## src/rtl/l2_arbiter_pkg.sv

```systemverilog
// Shared types for the L2 port arbiter: LC-3b word/line types, arbiter FSM states,
// and the default D-side starvation bound.
package l2_arbiter_pkg;

    typedef logic [15:0]  lc3b_word;
    typedef logic [127:0] lc3b_block;

    typedef enum logic [1:0] {
        IDLE,
        GRANT_I,
        GRANT_D,
        RELEASE
    } l2_arb_state_t;

    localparam int L2_ARB_MAX_D_STREAK = 4;

endpackage

```

## src/rtl/l2_arbiter_control.sv

```systemverilog
// Grant FSM and D-streak counter for the L2 arbiter; emits one-hot selects
// that steer the routing datapath in the top level.
module l2_arbiter_control
    import l2_arbiter_pkg::*;
#(
    parameter int MAX_D_STREAK = L2_ARB_MAX_D_STREAK,
    parameter int STREAK_W     = 4
) (
    input  logic clk,
    input  logic rst_n,
    input  logic i_read,
    input  logic d_read,
    input  logic d_write,
    input  logic l2_resp,
    output logic sel_i,
    output logic sel_d,
    output logic active
);

    localparam logic [STREAK_W-1:0] STREAK_MAX = STREAK_W'(MAX_D_STREAK);

    l2_arb_state_t         state, state_next;
    logic [STREAK_W-1:0]   streak, streak_next;
    logic                  d_req;

    function automatic logic [STREAK_W-1:0] sat_inc(input logic [STREAK_W-1:0] v);
        return (v >= STREAK_MAX) ? STREAK_MAX : v + STREAK_W'(1);
    endfunction

    assign d_req = d_read | d_write;

    always_ff @(posedge clk or negedge rst_n) begin
        if (!rst_n) begin
            state  <= IDLE;
            streak <= '0;
        end else begin
            state  <= state_next;
            streak <= streak_next;
        end
    end

    always_comb begin
        state_next  = state;
        streak_next = streak;
        unique case (state)
            IDLE: begin
                // Starved I-side wins over a pending D request once the bound is hit.
                if (d_req && i_read && streak == STREAK_MAX) state_next = GRANT_I;
                else if (d_req)                              state_next = GRANT_D;
                else if (i_read)                             state_next = GRANT_I;
            end
            GRANT_I: begin
                if (l2_resp) begin
                    state_next  = RELEASE;
                    streak_next = '0;
                end
            end
            GRANT_D: begin
                if (l2_resp) begin
                    state_next  = RELEASE;
                    streak_next = i_read ? sat_inc(streak) : '0;
                end
            end
            RELEASE: state_next = IDLE;
            default: state_next = IDLE;
        endcase
    end

    assign sel_i  = (state == GRANT_I);
    assign sel_d  = (state == GRANT_D);
    assign active = sel_i | sel_d;

endmodule

```

## src/rtl/l2_arbiter.sv

```systemverilog
// Shares the unified L2 port between the L1 I-cache and D-cache; the control
// block picks the owner and this level routes address, data and responses.
module l2_arbiter
    import l2_arbiter_pkg::*;
#(
    parameter int MAX_D_STREAK = L2_ARB_MAX_D_STREAK,
    parameter int STREAK_W     = 4
) (
    input  logic      clk,
    input  logic      rst_n,
    input  lc3b_word  i_addr,
    input  logic      i_read,
    output lc3b_block i_rdata,
    output logic      i_resp,
    input  lc3b_word  d_addr,
    input  logic      d_read,
    input  logic      d_write,
    input  lc3b_block d_wdata,
    output lc3b_block d_rdata,
    output logic      d_resp,
    output lc3b_word  l2_addr,
    output logic      l2_read,
    output logic      l2_write,
    output lc3b_block l2_wdata,
    input  lc3b_block l2_rdata,
    input  logic      l2_resp
);

    logic sel_i, sel_d, active;

    l2_arbiter_control #(
        .MAX_D_STREAK (MAX_D_STREAK),
        .STREAK_W     (STREAK_W)
    ) u_control (
        .clk     (clk),
        .rst_n   (rst_n),
        .i_read  (i_read),
        .d_read  (d_read),
        .d_write (d_write),
        .l2_resp (l2_resp),
        .sel_i   (sel_i),
        .sel_d   (sel_d),
        .active  (active)
    );

    // Everything is zero outside a grant so idle buses never leak stale data.
    always_comb begin
        l2_addr  = '0;
        l2_read  = 1'b0;
        l2_write = 1'b0;
        l2_wdata = '0;
        i_resp   = 1'b0;
        i_rdata  = '0;
        d_resp   = 1'b0;
        d_rdata  = '0;
        if (active) begin
            if (sel_d) begin
                l2_addr  = d_addr;
                l2_read  = d_read & ~d_write;
                l2_write = d_write;
                l2_wdata = d_wdata;
                if (l2_resp) begin
                    d_resp  = 1'b1;
                    d_rdata = l2_rdata;
                end
            end else begin
                l2_addr = i_addr;
                l2_read = 1'b1;
                if (l2_resp) begin
                    i_resp  = 1'b1;
                    i_rdata = l2_rdata;
                end
            end
        end
    end

endmodule

```

## config.mk

```make
export PLATFORM = asap7
export DESIGN_NAME = l2_arbiter
export DESIGN_NICKNAME = d
export VERILOG_FILES = /design/src/rtl/l2_arbiter_pkg.sv /design/src/rtl/l2_arbiter_control.sv /design/src/rtl/l2_arbiter.sv
export SDC_FILE = /design/constraint.sdc
export NUM_CORES = 1
export LEC_CHECK = 0
export BUFFER_PORTS_ARGS = -buffer_cell BUFx2_ASAP7_75t_R
export CORE_AREA = 1 1 22.9 23.1
export CORNER = BC
export CTS_BUF_LIST = BUFx8_ASAP7_75t_R
export CTS_CLUSTER_DIAMETER = 25
export DETAILED_ROUTE_END_ITERATION = 8
export DIE_AREA = 0 0 23.9 24.1
export PLACE_DENSITY = 0.4
export SYNTH_ARGS = -nofsm -noshare
export SYNTH_HDL_FRONTEND = slang
export SYNTH_HIERARCHICAL = 1
export SYNTH_MINIMUM_KEEP_SIZE = 0
export SYNTH_SLANG_ARGS = --single-unit
```

## constraint.sdc

```tcl
# times in ps, capacitances in fF
create_clock -name clk -period 210 [get_ports clk]
set_input_delay 31.5 -clock clk [delete_from_list [all_inputs] [get_ports clk]]
set_output_delay 31.5 -clock clk [all_outputs]
set_load 0.5 [all_outputs]
```

Word-level counts from Yosys, hierarchy flattened:

Cells that the tools add are included.

* add/subtract/negate cells: 1
* multipliers: 0
* div/mod/pow operators: 0
* magnitude comparators: 1
* eq/ne operators: 8
* shifts and indexed selects: 0
* mux-type cells: 28
* bitwise operators: 4
* reductions and logical operators: 7

Operators with widths (number)
* 2-to-1 mux 128 bit: 7
* 2-to-1 mux 16 bit: 2
* 2-to-1 mux 4 bit: 4
* 2-to-1 mux 1 bit: 9
* 2-to-1 mux 2 bit: 4
* one-hot mux 4 bit (2 select lines): 1
* one-hot mux 2 bit (3 select lines): 1
* adder 4 x 1 -> 4 bit (second input constant): 1
* equality test 2 bit (second input constant): 2
* equality test 4 x 3 -> 1 bit (second input constant): 1
* greater-or-equal comparator 4 x 3 -> 1 bit (second input constant): 1
* inequality test 2 bit (second input constant): 2
* inequality test 4 x 2 -> 1 bit (second input constant): 1
* AND reduction 3 bit: 1
* equality test 2 x 1 -> 1 bit (second input constant): 1
* logical AND 1 bit: 2
* logical NOT 2 bit: 1
* inequality test 2 x 1 -> 1 bit (second input constant): 1
* OR 1 bit: 2
* AND reduction 2 bit: 1
* nonzero test 2 bit: 1
* OR reduction 2 bit: 1
* bitwise AND 1 bit: 1
* NOT 1 bit: 1

* register bits: 6
* latch bits: 0
* bits in writable memories: 0
* bits in read-only memories: 0
* word-level logic and storage cells: 51
* memories: 0

Depth between registers and ports, before layout:

Gate-level depths: netlist (run 1).

* word-level depth: 5
* mapped depth: 7

Modules after synthesis:

The synthesis (run 1) kept the hierarchy.

Modules (own cells, without submodules)
* l2_arbiter: times used 1, cells each 530, area an instance 46.729 um2, seq. area each 0.000 um2
* l2_arbiter_control: times used 1, cells each 33, area an instance 4.593 um2, seq. area each 1.895 um2

Worst setup path before layout (run 1):

No wires, ideal clock.

* path type: register -> output
* from: reg u_control.state[1]
* to: out i_rdata[10]
* data arrival time: 173.6 ps
* required time: 178.5 ps
* slack: 4.9 ps
* cell stages (with the launch flop): 8
* cell sequence: DFFASRHQNx1 -> INVx1 -> AND2x2 -> INVx4 -> AND2x4 -> BUFx6f -> BUFx6f -> AND3x2

* word-level cells in the longest chain between the ends: 3

RTL lines
* start, declared: RTL line l2_arbiter_control.sv:22 `l2_arb_state_t state, state_next;`
* start signal, assigned: RTL line l2_arbiter_control.sv:37 `state <= state_next;`
* equality test 2 bit (*): RTL line l2_arbiter_control.sv:70 `assign sel_d = (state == GRANT_D);`
* net sel_d: RTL line l2_arbiter.sv:29 `logic sel_i, sel_d, active;`
* 2-to-1 mux 128 bit / OR 1 bit (equally long branches): RTL line l2_arbiter.sv:57, l2_arbiter_control.sv:71
* 2-to-1 mux 128 bit (*): RTL line l2_arbiter.sv:56 `if (active) begin`
* end, declared: RTL line l2_arbiter.sv:13 `output lc3b_block i_rdata,`

Mark *: on every way through the listed nets, which the timed path passes. The rest lies on a longest branch.

Worst setup path after layout (run 1):

* from: reg u_control.state[0]
* to: out l2_wdata[58]

* word-level cells in the longest chain between the ends: 3

RTL lines
* equality test 2 x 1 -> 1 bit / equality test 2 bit (equally long branches): RTL line l2_arbiter_control.sv:69, l2_arbiter_control.sv:70
* OR 1 bit (*): RTL line l2_arbiter_control.sv:71 `assign active = sel_i | sel_d;`
* net active: RTL line l2_arbiter.sv:29
* 2-to-1 mux 128 bit (*): RTL line l2_arbiter.sv:56
* end, declared: RTL line l2_arbiter.sv:24 `output lc3b_block l2_wdata,`

Marks and branches as above.

==> results.md, run 1 <==
- Status: finished with violations
- Failing checks: negative setup slack
- Share of cells above drive strength 1: between 60% and 70%
- Area of the die: around 580 sq um
- Wl on M2: ~1.1 mm
- Vias per Instance: about 6.4
- #FFs+latches synth: 5
- Vias: roughly 8900
- Initial DRC count: 210
- Worst path top cell family by delay: buffers and inverters
- Skew final: ~0.55 ps
- Starting Density: 10.7%
- CP endpoint kind: output pin
- Most frequent cells in the layout: 615 x BUFx2, 368 x AND3x1, 102 x BUFx3
- Post-synth top area share: 62.7%
- Largest net degree at the start of global routing: 65
- Cts bufs inserted: 3
- Num rows: between 80 and 90
- GRT Util Overall: about 7.5%
- Worst vdd ir: 17700 uV
- Hold slack: approximately 8 ps
- R2R depth: 6
- Worst R2R Start: u_control/state[0]
- Mapped Cells: 563
- Synth cell types: 26
- Mapped Area: between 50 and 60 sq um
- Final #Nets: between 1500 and 2000
- Pleak: approximately 80 nW
- Critical path, cell by cell: XOR2x2 -> BUFx6f -> BUFx12f -> AND3x1 -> BUFx2
- Top cells by area, synth: AND3x1 63%, BUFx2 7.0%, AND2x2 6.0%
- Buf+Inv Stages, Crit Path: 3
- Core Region: 478 sq um
- Worst-Margin Slew: approximately 69 ps
- M4 wire len: 737 um
- Largest stage delay on the critical path: 48 ps
- Crit path required time: around 180 ps
- Final WL: between 4 and 5 mm
- Final setup margin: -30.9 ps
- Yosys top cell by area: AND3x1
- ANT nets after route: 0
- Peak Freq: about 4200 MHz
- Worst Path Max Fanout: 39
- Router iterations before antenna repair: 5
- Worst skew pair latency: ~31 ps
- Syn_area_per_cell: 0.0912 sq um
- Max-slew violation count: 0
- Critical path type: reg -> out
- Sink Count: 5
- Slowest cell on the critical path: DFFASRHQNx1
- Hold crit path type: in -> async
- N_diodes: 0
- Sequential fraction of the synthesis area: ~3.7%
- R2r setup slk: roughly 22 ps
- Startpoint types: register
- Placed Instance Area: between 100 and 150 sq um
- H-tree levels: 1
- Vias in the first global route: between 8000 and 9000
- Clock Path Buffers: 2
- CTS clock-pin slew for the worst setup and hold paths: about 7.1 ps
- Die Span X: 23.9 um
- RSZ-0062 raised after global routing: yes
- Final RePlAce weighted congestion: 0.640
- Overall Power: roughly 4.1 mW
- First-pass GRT wire length: between 5 and 6 mm
- Wire length per cell: 2.87 um
- Remaining global-route overflow: 0
- Tmin final: 241 ps
- Top Metal Used: M5
- R2R Path End: u_control/streak[2]
- WL M3: 1.80 mm
- Register area: between 1.5 and 2 sq um
- CTS tree: done
- Die Y-Extent: between 20 and 25 um
- Crit path depth: 5
- Pwr per Cell Area: between 30000 and 40000 nW/um^2
- Synth warn: 33
- Final Hold Fails: 0
- Crit path DAT: 209 ps
- DRC: 0
- Setup Viol. Count Final: between 400 and 500
- # IOs: 698
- Commonest non-fill, non-tap cell in the layout: BUFx2
- I/O Buffers: ~700
- Filler Cell Count: about 2200
- CTS Root Buffer Type: BUFx8
- Post-route cell area: between 100 and 150 sq um
- Max_cap viols: 0
- Area grow syn2layout: 117%
- DP Wirelength: between 3 and 4 mm
- Multi-input gate area: 41.2 sq um
- Share of the clock period used by the worst path: 115%
- Rel. slew slack: between 70 and 80%
area by class of cell:
cell class | count | area share [%]
clock buffers | 3 | 0.471
well taps | 162 | 4.24
multi-input cells | 461 | 37.0
inverters | 6 | 0.275
repair buffers | 759 | 56.0
tie cells | 5 | 0.196
flip-flops and latches | 5 | 1.70
clock inverters | 1 | 0.0393
registers in the layout, indices dropped and copies added (netlist names):
name and flops:
u_control/streak 3, u_control/state 2
stage by stage:
| step | setup TNS [ps] | utilization (%) | setup WS (ps) | cells |
|---|---|---|---|---|
| finish | -8925 | 23.3 | -30.9 | 1402 |
| global route | -11458 | 23.3 | -38.1 | 1402 |
| CTS | -8800 | 22.9 | -29.5 | 1397 |
| detailed placement | -210 | 21.9 | -4.02 | 1379 |
| global placement | -214 | 21.9 | -5.40 | 1379 |
| floorplan | 0 | - | 4.95 | 567 |
synth_stat cells (all sizes together):
cell type and count:
INV 6, AO21 21, AO22 1, OR3 2, OAI21 1, DFFASRHQN 5
AND4 3, AND3 387, AND5 1, OA21 2, AND2 36, XOR2 1
AOI21 2, BUF 90, NAND2 2, TIEHI 1, NOR2 2
kinds of logic after synthesis:
| group | Yosys count | synth area share (%) |
|---|---|---|
| compound gates | 27 | 4.94 |
| xor+xnor | 1 | 0.313 |
| buf+inv | 96 | 16.2 |
| flops | 5 | 3.69 |
| other cells | 1 | 0.0852 |
| simple gates | 433 | 74.8 |
report_power, final:
group          internal (mW)  total [mW]  leakage [nW]  switching, mW
Combinational           2.20        3.97          79.6           1.78
Sequential            0.0480      0.0628         0.541         0.0148
Clock                 0.0653      0.0828         0.473         0.0175
how the worst max path moves through the flow:
stage	slack, ps	from	end
3_5_place_dp	-4	u_control/state[1]	l2_addr[10]
5_1_grt	-38	u_control/state[0]	l2_wdata[75]
4_1_cts	-30	u_control/state[1]	l2_addr[10]
6_report	-31	u_control/state[0]	l2_wdata[58]
2_1_floorplan	5	u_control/state[1]	i_rdata[10]
3_3_place_gp	-5	u_control/state[1]	l2_addr[10]
repair_timing:
action,in CTS,in global routing
endpoints found under the hold margin,5,0
pin swaps,27,32
setup endpoints to repair,404,404
setup buffers,8,5
hold buffers,1,0
gates resized for setup,72,64
cloned,5,3
layer usage:
layer	global-route usage, %	vias up
M7	0	-
M6	0	0
M5	3.95	0
M4	6.18	313
M3	15.1	920
M2	11.8	4304
M1	-	3366
Power figures use the tool's default switching activity.
==> run 2: changes to the inputs <==
- CORE_AREA: 1 1 22.9 23.1 -> 1 1 23 23.2
- DIE_AREA: 0 0 23.9 24.1 -> 0 0 24 24.2
- PLACE_DENSITY: 0.4 -> 0.39
- SKIP_CTS_REPAIR_TIMING: not set -> 1
- SYNTH_HIERARCHICAL: 1 -> not set
- SYNTH_MINIMUM_KEEP_SIZE: 0 -> not set
==> run 2 against run 1 <==
  * The flow still finishes with violations (negative setup slack)
  * Combinational power shrank 12%
  * Core utilization up 0.96 points
  * Synthesized area down 2.4%
  * Critical path depth did not move
  * Sequential power up 19%
  * Largest power group unchanged
==> results.md, run 2 <==
- GRT Util Overall: 7.23% (-0.28 points)
- Critical path origin: u_control.state[1]
- #FFs+latches synth: 5 (unchanged)
- CTS clock-pin slew for the worst setup and hold paths: 7 ps (about the same)
- Area grow syn2layout: 132%
- Worst Path Max Fanout: 16 (-59%)
- Starting Density: 10.4% (-0.29 points)
- ANT nets after route: 0 (unchanged)
- First-pass GRT wire length: 5.23 mm (-2.0%)
- Yosys top cell by area: AND3x1
- Worst vdd ir: 8380 uV (-53%)
- GRT M2 Usage: 13.0% (+1.2 points)
- Most frequent cells in the layout: 635 x BUFx2, 379 x AND3x1, 84 x BUFx3
- Filler Cell Count: 2216 (-0.045%)
- R2R depth: 6 (unchanged)
- Worst-Margin Slew: 54.7 ps (-14.5 ps)
- Cts bufs inserted: 3 (unchanged)
- Async S/R FF share, synth: 100% (unchanged)
- Worst skew pair latency: 31 ps (about the same)
- Sink Count: 5 (unchanged)
- DP Wirelength: 3.25 mm (-4.4%)
- H-tree levels: 1 (unchanged)
- Syn_area_per_cell: 0.0945 sq um (+3.6%)
- N_diodes: 0 (unchanged)
- Status: finished with violations
- Rel. slew slack: 82.9% (+4.5 points)
- CP endpoint kind: output pin
- Skew final: 0.642 ps (+0.0966 ps)
- M3 Use GR: 14.0% (-1.1 points)
- Final WL: 4.10 mm (+2.1%)
- Core Region: 479 sq um (+0.25%)
- Crit path required time: 179 ps (about the same)
- Mapped Cells: 530 (-5.9%)
- Share of cells above drive strength 1: 65.8% (-0.75 points)
- Fin util: 24.2% (+0.96 points)
- Initial DRC count: 138 (-34%)
- Wire length per cell: 2.93 um (+2.2%)
- Top post-synthesis cells by count: 379 x AND3x1, 36 x BUFx3, 28 x BUFx2, 20 x BUFx6f, 16 x AO22x1
- Slowest cell on the critical path: DFFASRHQNx1
- Final setup margin: -16.8 ps (+14.1 ps)
- Final Hold Fails: 0 (unchanged)
- Vias per Instance: 6.45 (+1.6%)
- Peak Freq: 4410 MHz (+6.2%)
- Top cells by area, synth: AND3x1 66%, BUFx3 6.3%, BUFx6f 5.8%
- Share of the clock period used by the worst path: 108% (-6.7 points)
- Mapped Area: 50.1 sq um (-2.4%)
- Remaining global-route overflow: 0 (unchanged)
- Max-slew violation count: 0 (unchanged)
- Grt M4 use: 5.27% (-0.91 points)
- Final #Nets: 1534 (-0.065%)
- Die Span X: 24 um (+0.42%)
- I/O Buffers: 697 (unchanged)
- Multi-input gate area: 39.3 sq um (-4.8%)
- Largest net degree at the start of global routing: 62 (-4.6%)
- Startpoint types: register
- Die Y-Extent: 24.2 um (+0.41%)
- CTS Root Buffer Type: BUFx8
- Critical path type: reg -> out
- Failing checks: negative setup slack
- R2R Path End: u_control.streak[1]
- Max FFs per register: 3 (unchanged)
- Overall Power: 3.64 mW (-12%)
- Clock Path Buffers: 2 (unchanged)
- Primary FF master, synth: DFFASRHQNx1
- Num rows: 81 (unchanged)
- Hold crit path type: in -> async
- Largest stage delay on the critical path: 53 ps (+5 ps)
- Crit path DAT: 195 ps (-14 ps)
- Setup Viol. Count Final: 391 (-3.2%)
- Area of the die: 581 sq um (+0.84%)
- RSZ-0062 raised after global routing: yes
- Critical path, cell by cell: BUFx3 -> AND2x6 -> BUFx12f -> AND3x1 -> BUFx2
- Vias in the first global route: 8273 (-1.2%)
- Post-synth top area share: 66.2% (+3.5 points)
- Pleak: 84.3 nW (+4.6%)
- # IOs: 698 (unchanged)
- CTS tree: done
- R2r setup slk: 34 ps (+12 ps)
- Worst R2R Start: u_control.state[0]
- CP endpoint: i_rdata[61]
- Register area: 1.90 sq um (unchanged)
- Tmin final: 227 ps (-14.1 ps)
- Hold slack: 10.0 ps (+2.01 ps)
- Sequential fraction of the synthesis area: 3.79% (+0.092 points)
- Largest registers: u_control.streak: 3 flops, u_control.state: 2 flops
- Most common cell in the netlist: AND3x1
- Setup WS pre-CTS: 12.3 ps (+16.3 ps)
- Synth cell types: 24 (-7.7%)
- DRC: 0 (unchanged)
- Synth warn: 1 (-97%)
- Pwr per Cell Area: 31300 nW/um^2 (-15%)
- Router iterations before antenna repair: 5 (unchanged)
- Final RePlAce weighted congestion: 0.662 (+3.4%)
- Commonest non-fill, non-tap cell in the layout: BUFx2
- Top reg by flops: u_control.streak
- Setup TNS: -4081 ps (+4845 ps)
- Max_cap viols: 0 (unchanged)
- Vias: 9035 (+1.5%)
- Global route hottest layer: M3
[run 2: changes by cell type after synthesis, sizes merged, moves of 3 or more]
cell	delta
AND2	-28
AO21	-19
AO22	+15
OA22	+3
[run 2: worst min-delay path by stage]
stage	start	end	cells after the start
3_5_place_dp	rst_n	u_control.state[0]	1
3_3_place_gp	rst_n	u_control.state[0]	1
4_1_cts	rst_n	u_control.state[1]	1
6_report	rst_n	u_control.state[1]	2
5_1_grt	rst_n	u_control.state[0]	2
2_1_floorplan	rst_n	u_control.state[0]	0
[run 2: kinds of logic (layout without fill, tap and decap cells)]
kind of cell	count (synthesis)	in the layout	share of synthesized area, %
buffers and inverters	94	799	18.0
xor gates and xnor gates	1	1	0.349
other	1	5	0.0874
and+or+nand+nor	405	405	71.4
AOI/OAI and AO/OA	24	24	6.38
DFF	5	5	3.79
[run 2: layer usage]
metal  routed length [um]  share of wire (%)  vias up
M1                      -                  -     3351
M2                   1320                 32     4423
M3                   1830                 45      970
M4                    622                 15      289
M5                    335                8.2        2
M6                      0                  0        0
M7                      0                  0        -
[run 2: through the flow]
stage | instance area [sq um] | cells
floorplan | 50.2 | 534
global placement | 101 | 1335
detailed placement | 101 | 1335
CTS | 102 | 1339
global route | 116 | 1401
finish | 116 | 1401
[run 2: cell type report]
cell class,count,share of cell area [%]
tie,5,0.188
inverter,6,0.314
clock buffer,3,0.452
tap,162,4.06
multi-input combinational,430,33.8
timing repair inverter,1,0.0502
timing repair buffer,788,59.5
clock inverter,1,0.0376
sequential,5,1.63
[run 2: worst max-delay path, delay by kind of cell, from the launching register on]
kind,cells,cell delay [ps]
flip-flops,1,53
AND/OR/NAND/NOR,2,44
buffers and inverters,3,53
[run 2: power by group]
group / leakage, nW / internal (mW) / switching (mW)
registers: 0.553 / 0.0525 / 0.0221
clock network: 0.473 / 0.0653 / 0.0179
logic: 83.3 / 2.00 / 1.49
total: 84.3 / 2.12 / 1.53
==> run 3: changes to the inputs <==
- CELL_PAD_IN_SITES_DETAIL_PLACEMENT: not set -> 0
- CELL_PAD_IN_SITES_GLOBAL_PLACEMENT: not set -> 1
- PLACE_DENSITY: 0.39 -> 0.58
- RECOVER_POWER: not set -> 25
==> run 3 against run 2 <==
  * The run still ends with negative setup slack unresolved
  * Maximum frequency rose by 2.4%
  * Sequential power fell by 14%
  * Register-to-register slack got worse by 13 ps
  * Combinational power fell by 1%
  * Clock power rose by 0.7%
  * Die area did not move
  * Flip-flop and latch count did not move
  * Core utilization rose by 0.12 points
  * Routed wire length rose by 0.15%
  * First-iteration DRC count rose by 1.4%
  * Worst setup slack improved by 5.3 ps
  * Hold slack got worse by 0.92 ps
  * Largest cell class unchanged
  * Largest power group unchanged
==> results.md, run 3 (synthesized netlist as in run 2, its figures left out) <==
- Sink Count: 5 (unchanged)
- Max_cap viols: 0 (unchanged)
- Area grow syn2layout: 133%
- Vias per Instance: 6.56 (+1.6%)
- Worst skew pair latency: 31 ps (about the same)
- Hold crit path type: in -> async
- Final #Nets: 1538 (+0.26%)
- Max-slew violation count: 0 (unchanged)
- Final RePlAce weighted congestion: 0.626 (-5.5%)
- Share of cells above drive strength 1: 66.5% (+0.75 points)
- Skew final: 0.451 ps (-0.191 ps)
- Wl on M2: 1.24 mm (-6.0%)
- Setup Viol. Count Final: 285 (-27%)
- Die Y-Extent: 24.2 um (unchanged)
- Multi-input gate area: 40.4 sq um (+2.7%)
- CTS clock-pin slew for the worst setup and hold paths: 7 ps (about the same)
- Tmin final: 222 ps (-5.27 ps)
- M4 wire len: 662 um (+6.4%)
- Commonest non-fill, non-tap cell in the layout: BUFx2
- Peak Freq: 4510 MHz (+2.4%)
- Most frequent cells in the layout: 631 x BUFx2, 371 x AND3x1, 90 x BUFx3
- DRC: 0 (unchanged)
- Overall Power: 3.59 mW (-1.4%)
- Status: finished with violations
- Rel. slew slack: 74.3% (-8.6 points)
- Largest registers: u_control.streak: 3 flops, u_control.state: 2 flops
- H-tree levels: 1 (unchanged)
- N_diodes: 0 (unchanged)
- Starting Density: 10.4% (unchanged)
- Area of the die: 581 sq um (unchanged)
- Die Span X: 24 um (unchanged)
- I/O Buffers: 697 (unchanged)
- Vias: 9210 (+1.9%)
- Setup TNS: -1219 ps (+2861 ps)
- Worst path top cell family by delay: buffers and inverters
- Remaining global-route overflow: 0 (unchanged)
- Placed cell count: 1348 (+0.97%)
- GRT Util Overall: 7.30% (+0.072 points)
- Final Hold Fails: 0 (unchanged)
- Pleak: 84.6 nW (+0.32%)
- ANT nets after route: 0 (unchanged)
- Crit path DAT: 190 ps (-5 ps)
- Largest net degree at the start of global routing: 103 (+66%)
- Router iterations before antenna repair: 4 (-1)
- Largest stage delay on the critical path: 41 ps (-13 ps)
- Critical path type: reg -> out
- Worst Path Max Fanout: 15 (-1)
- Register area: 1.90 sq um (unchanged)
- Most used cell, CP: BUFx6f
- Crit path depth: 7 (+2)
- Startpoint types: register
- Hold slack: 9.11 ps (-0.916 ps)
- CTS tree: done
- Final WL: 4.11 mm (+0.15%)
- DP Wirelength: 3.35 mm (+3.0%)
- Initial DRC count: 140 (+1.4%)
- # IOs: 698 (unchanged)
- Max FFs per register: 3 (unchanged)
- CP endpoint kind: output pin
- Share of the clock period used by the worst path: 106% (-2.5 points)
- Filler Cell Count: 2149 (-3.0%)
- Top reg by flops: u_control.streak
- Clock Path Buffers: 2 (unchanged)
- Buf+Inv Stages, Crit Path: 5 (+2)
- Crit path required time: 179 ps (about the same)
- Slowest cell on the critical path: DFFASRHQNx1
- Worst vdd ir: 12600 uV (+51%)
- Vias in the first global route: 8224 (-0.59%)
- WL M3: 1.81 mm (-1.2%)
- Worst-Margin Slew: 82.2 ps (+27.6 ps)
- Critical path, cell by cell: BUFx6f -> AND2x6 -> BUFx6f -> BUFx3 -> BUFx6f -> AND3x2 -> BUFx2
- Final setup margin: -11.6 ps (+5.27 ps)
- Pwr per Cell Area: 30800 nW/um^2 (-1.9%)
- CTS Root Buffer Type: BUFx8
- Cts bufs inserted: 3 (unchanged)
- RSZ-0062 raised after global routing: yes
- R2R depth: 7 (+1)
- Wire length per cell: 2.93 um (-0.14%)
- First-pass GRT wire length: 5.26 mm (+0.54%)
- Num rows: 81 (unchanged)
- Failing checks: negative setup slack
- Core Region: 479 sq um (unchanged)
- Non-Filler Instances: 1405 (+0.29%)
==> run 3: cell types whose count changed in the layout (fill, tap and decap cells not counted), sizes merged <==
cell  previous run  this run
INV              8         7
AND2             8         9
BUF            791       795
==> run 3: stage by stage <==
step,setup slack [ps],utilization [%],area [sq um]
after floorplan,47.6,-,50.2
after global placement,11.4,21.5,103
after detailed placement,9.41,21.5,103
after CTS,-25.3,21.6,104
after global routing,-16.4,24.4,117
final,-11.6,24.4,117
==> run 3: final cells by class <==
| cell class | count | area share (%) |
|---|---|---|
| Timing Repair Buffer | 792 | 58.8 |
| Multi-Input combinational cell | 431 | 34.5 |
| Tap cell | 162 | 4.04 |
| Sequential cell | 5 | 1.62 |
| Clock buffer | 3 | 0.449 |
| Inverter | 6 | 0.362 |
| Tie cell | 5 | 0.187 |
| Clock inverter | 1 | 0.0374 |
==> run 3: layer usage <==
metal | vias up | GRT usage (%) | share of wire (%)
M1 | 3360 | - | -
M2 | 4501 | 12.4 | 30
M3 | 1046 | 13.9 | 44
M4 | 303 | 5.70 | 16
M5 | 0 | 4.21 | 9.8
M6 | 0 | 0 | 0
M7 | - | 0 | 0
==> run 3: worst register-to-register path, stage by stage (launching register included) <==
cell,delay [ps]
DFFASRHQNx1,42
BUFx3,19
BUFx6f,16
BUFx6f,15
BUFx12f,21
AND4x1,26
AND4x1,22
AO221x1,16
==> run 3: final timing paths <==
path / start / endpoint / slack (ps)
max: u_control.state[1] / i_rdata[120] / -12
min: rst_n / u_control.streak[1] / 9
max reg2reg: u_control.state[0] / u_control.streak[1] / 21
min reg2reg: u_control.streak[2] / u_control.streak[2] / 64
max in group asynchronous: rst_n / u_control.state[0] / 192
min in group clk: l2_resp / u_control.streak[0] / 28
==> run 3: where the power goes <==
group / leakage (nW) / internal (mW) / switching [mW]
registers: 0.553 / 0.0524 / 0.0121
clock network: 0.473 / 0.0653 / 0.0185
logic: 83.6 / 1.94 / 1.50
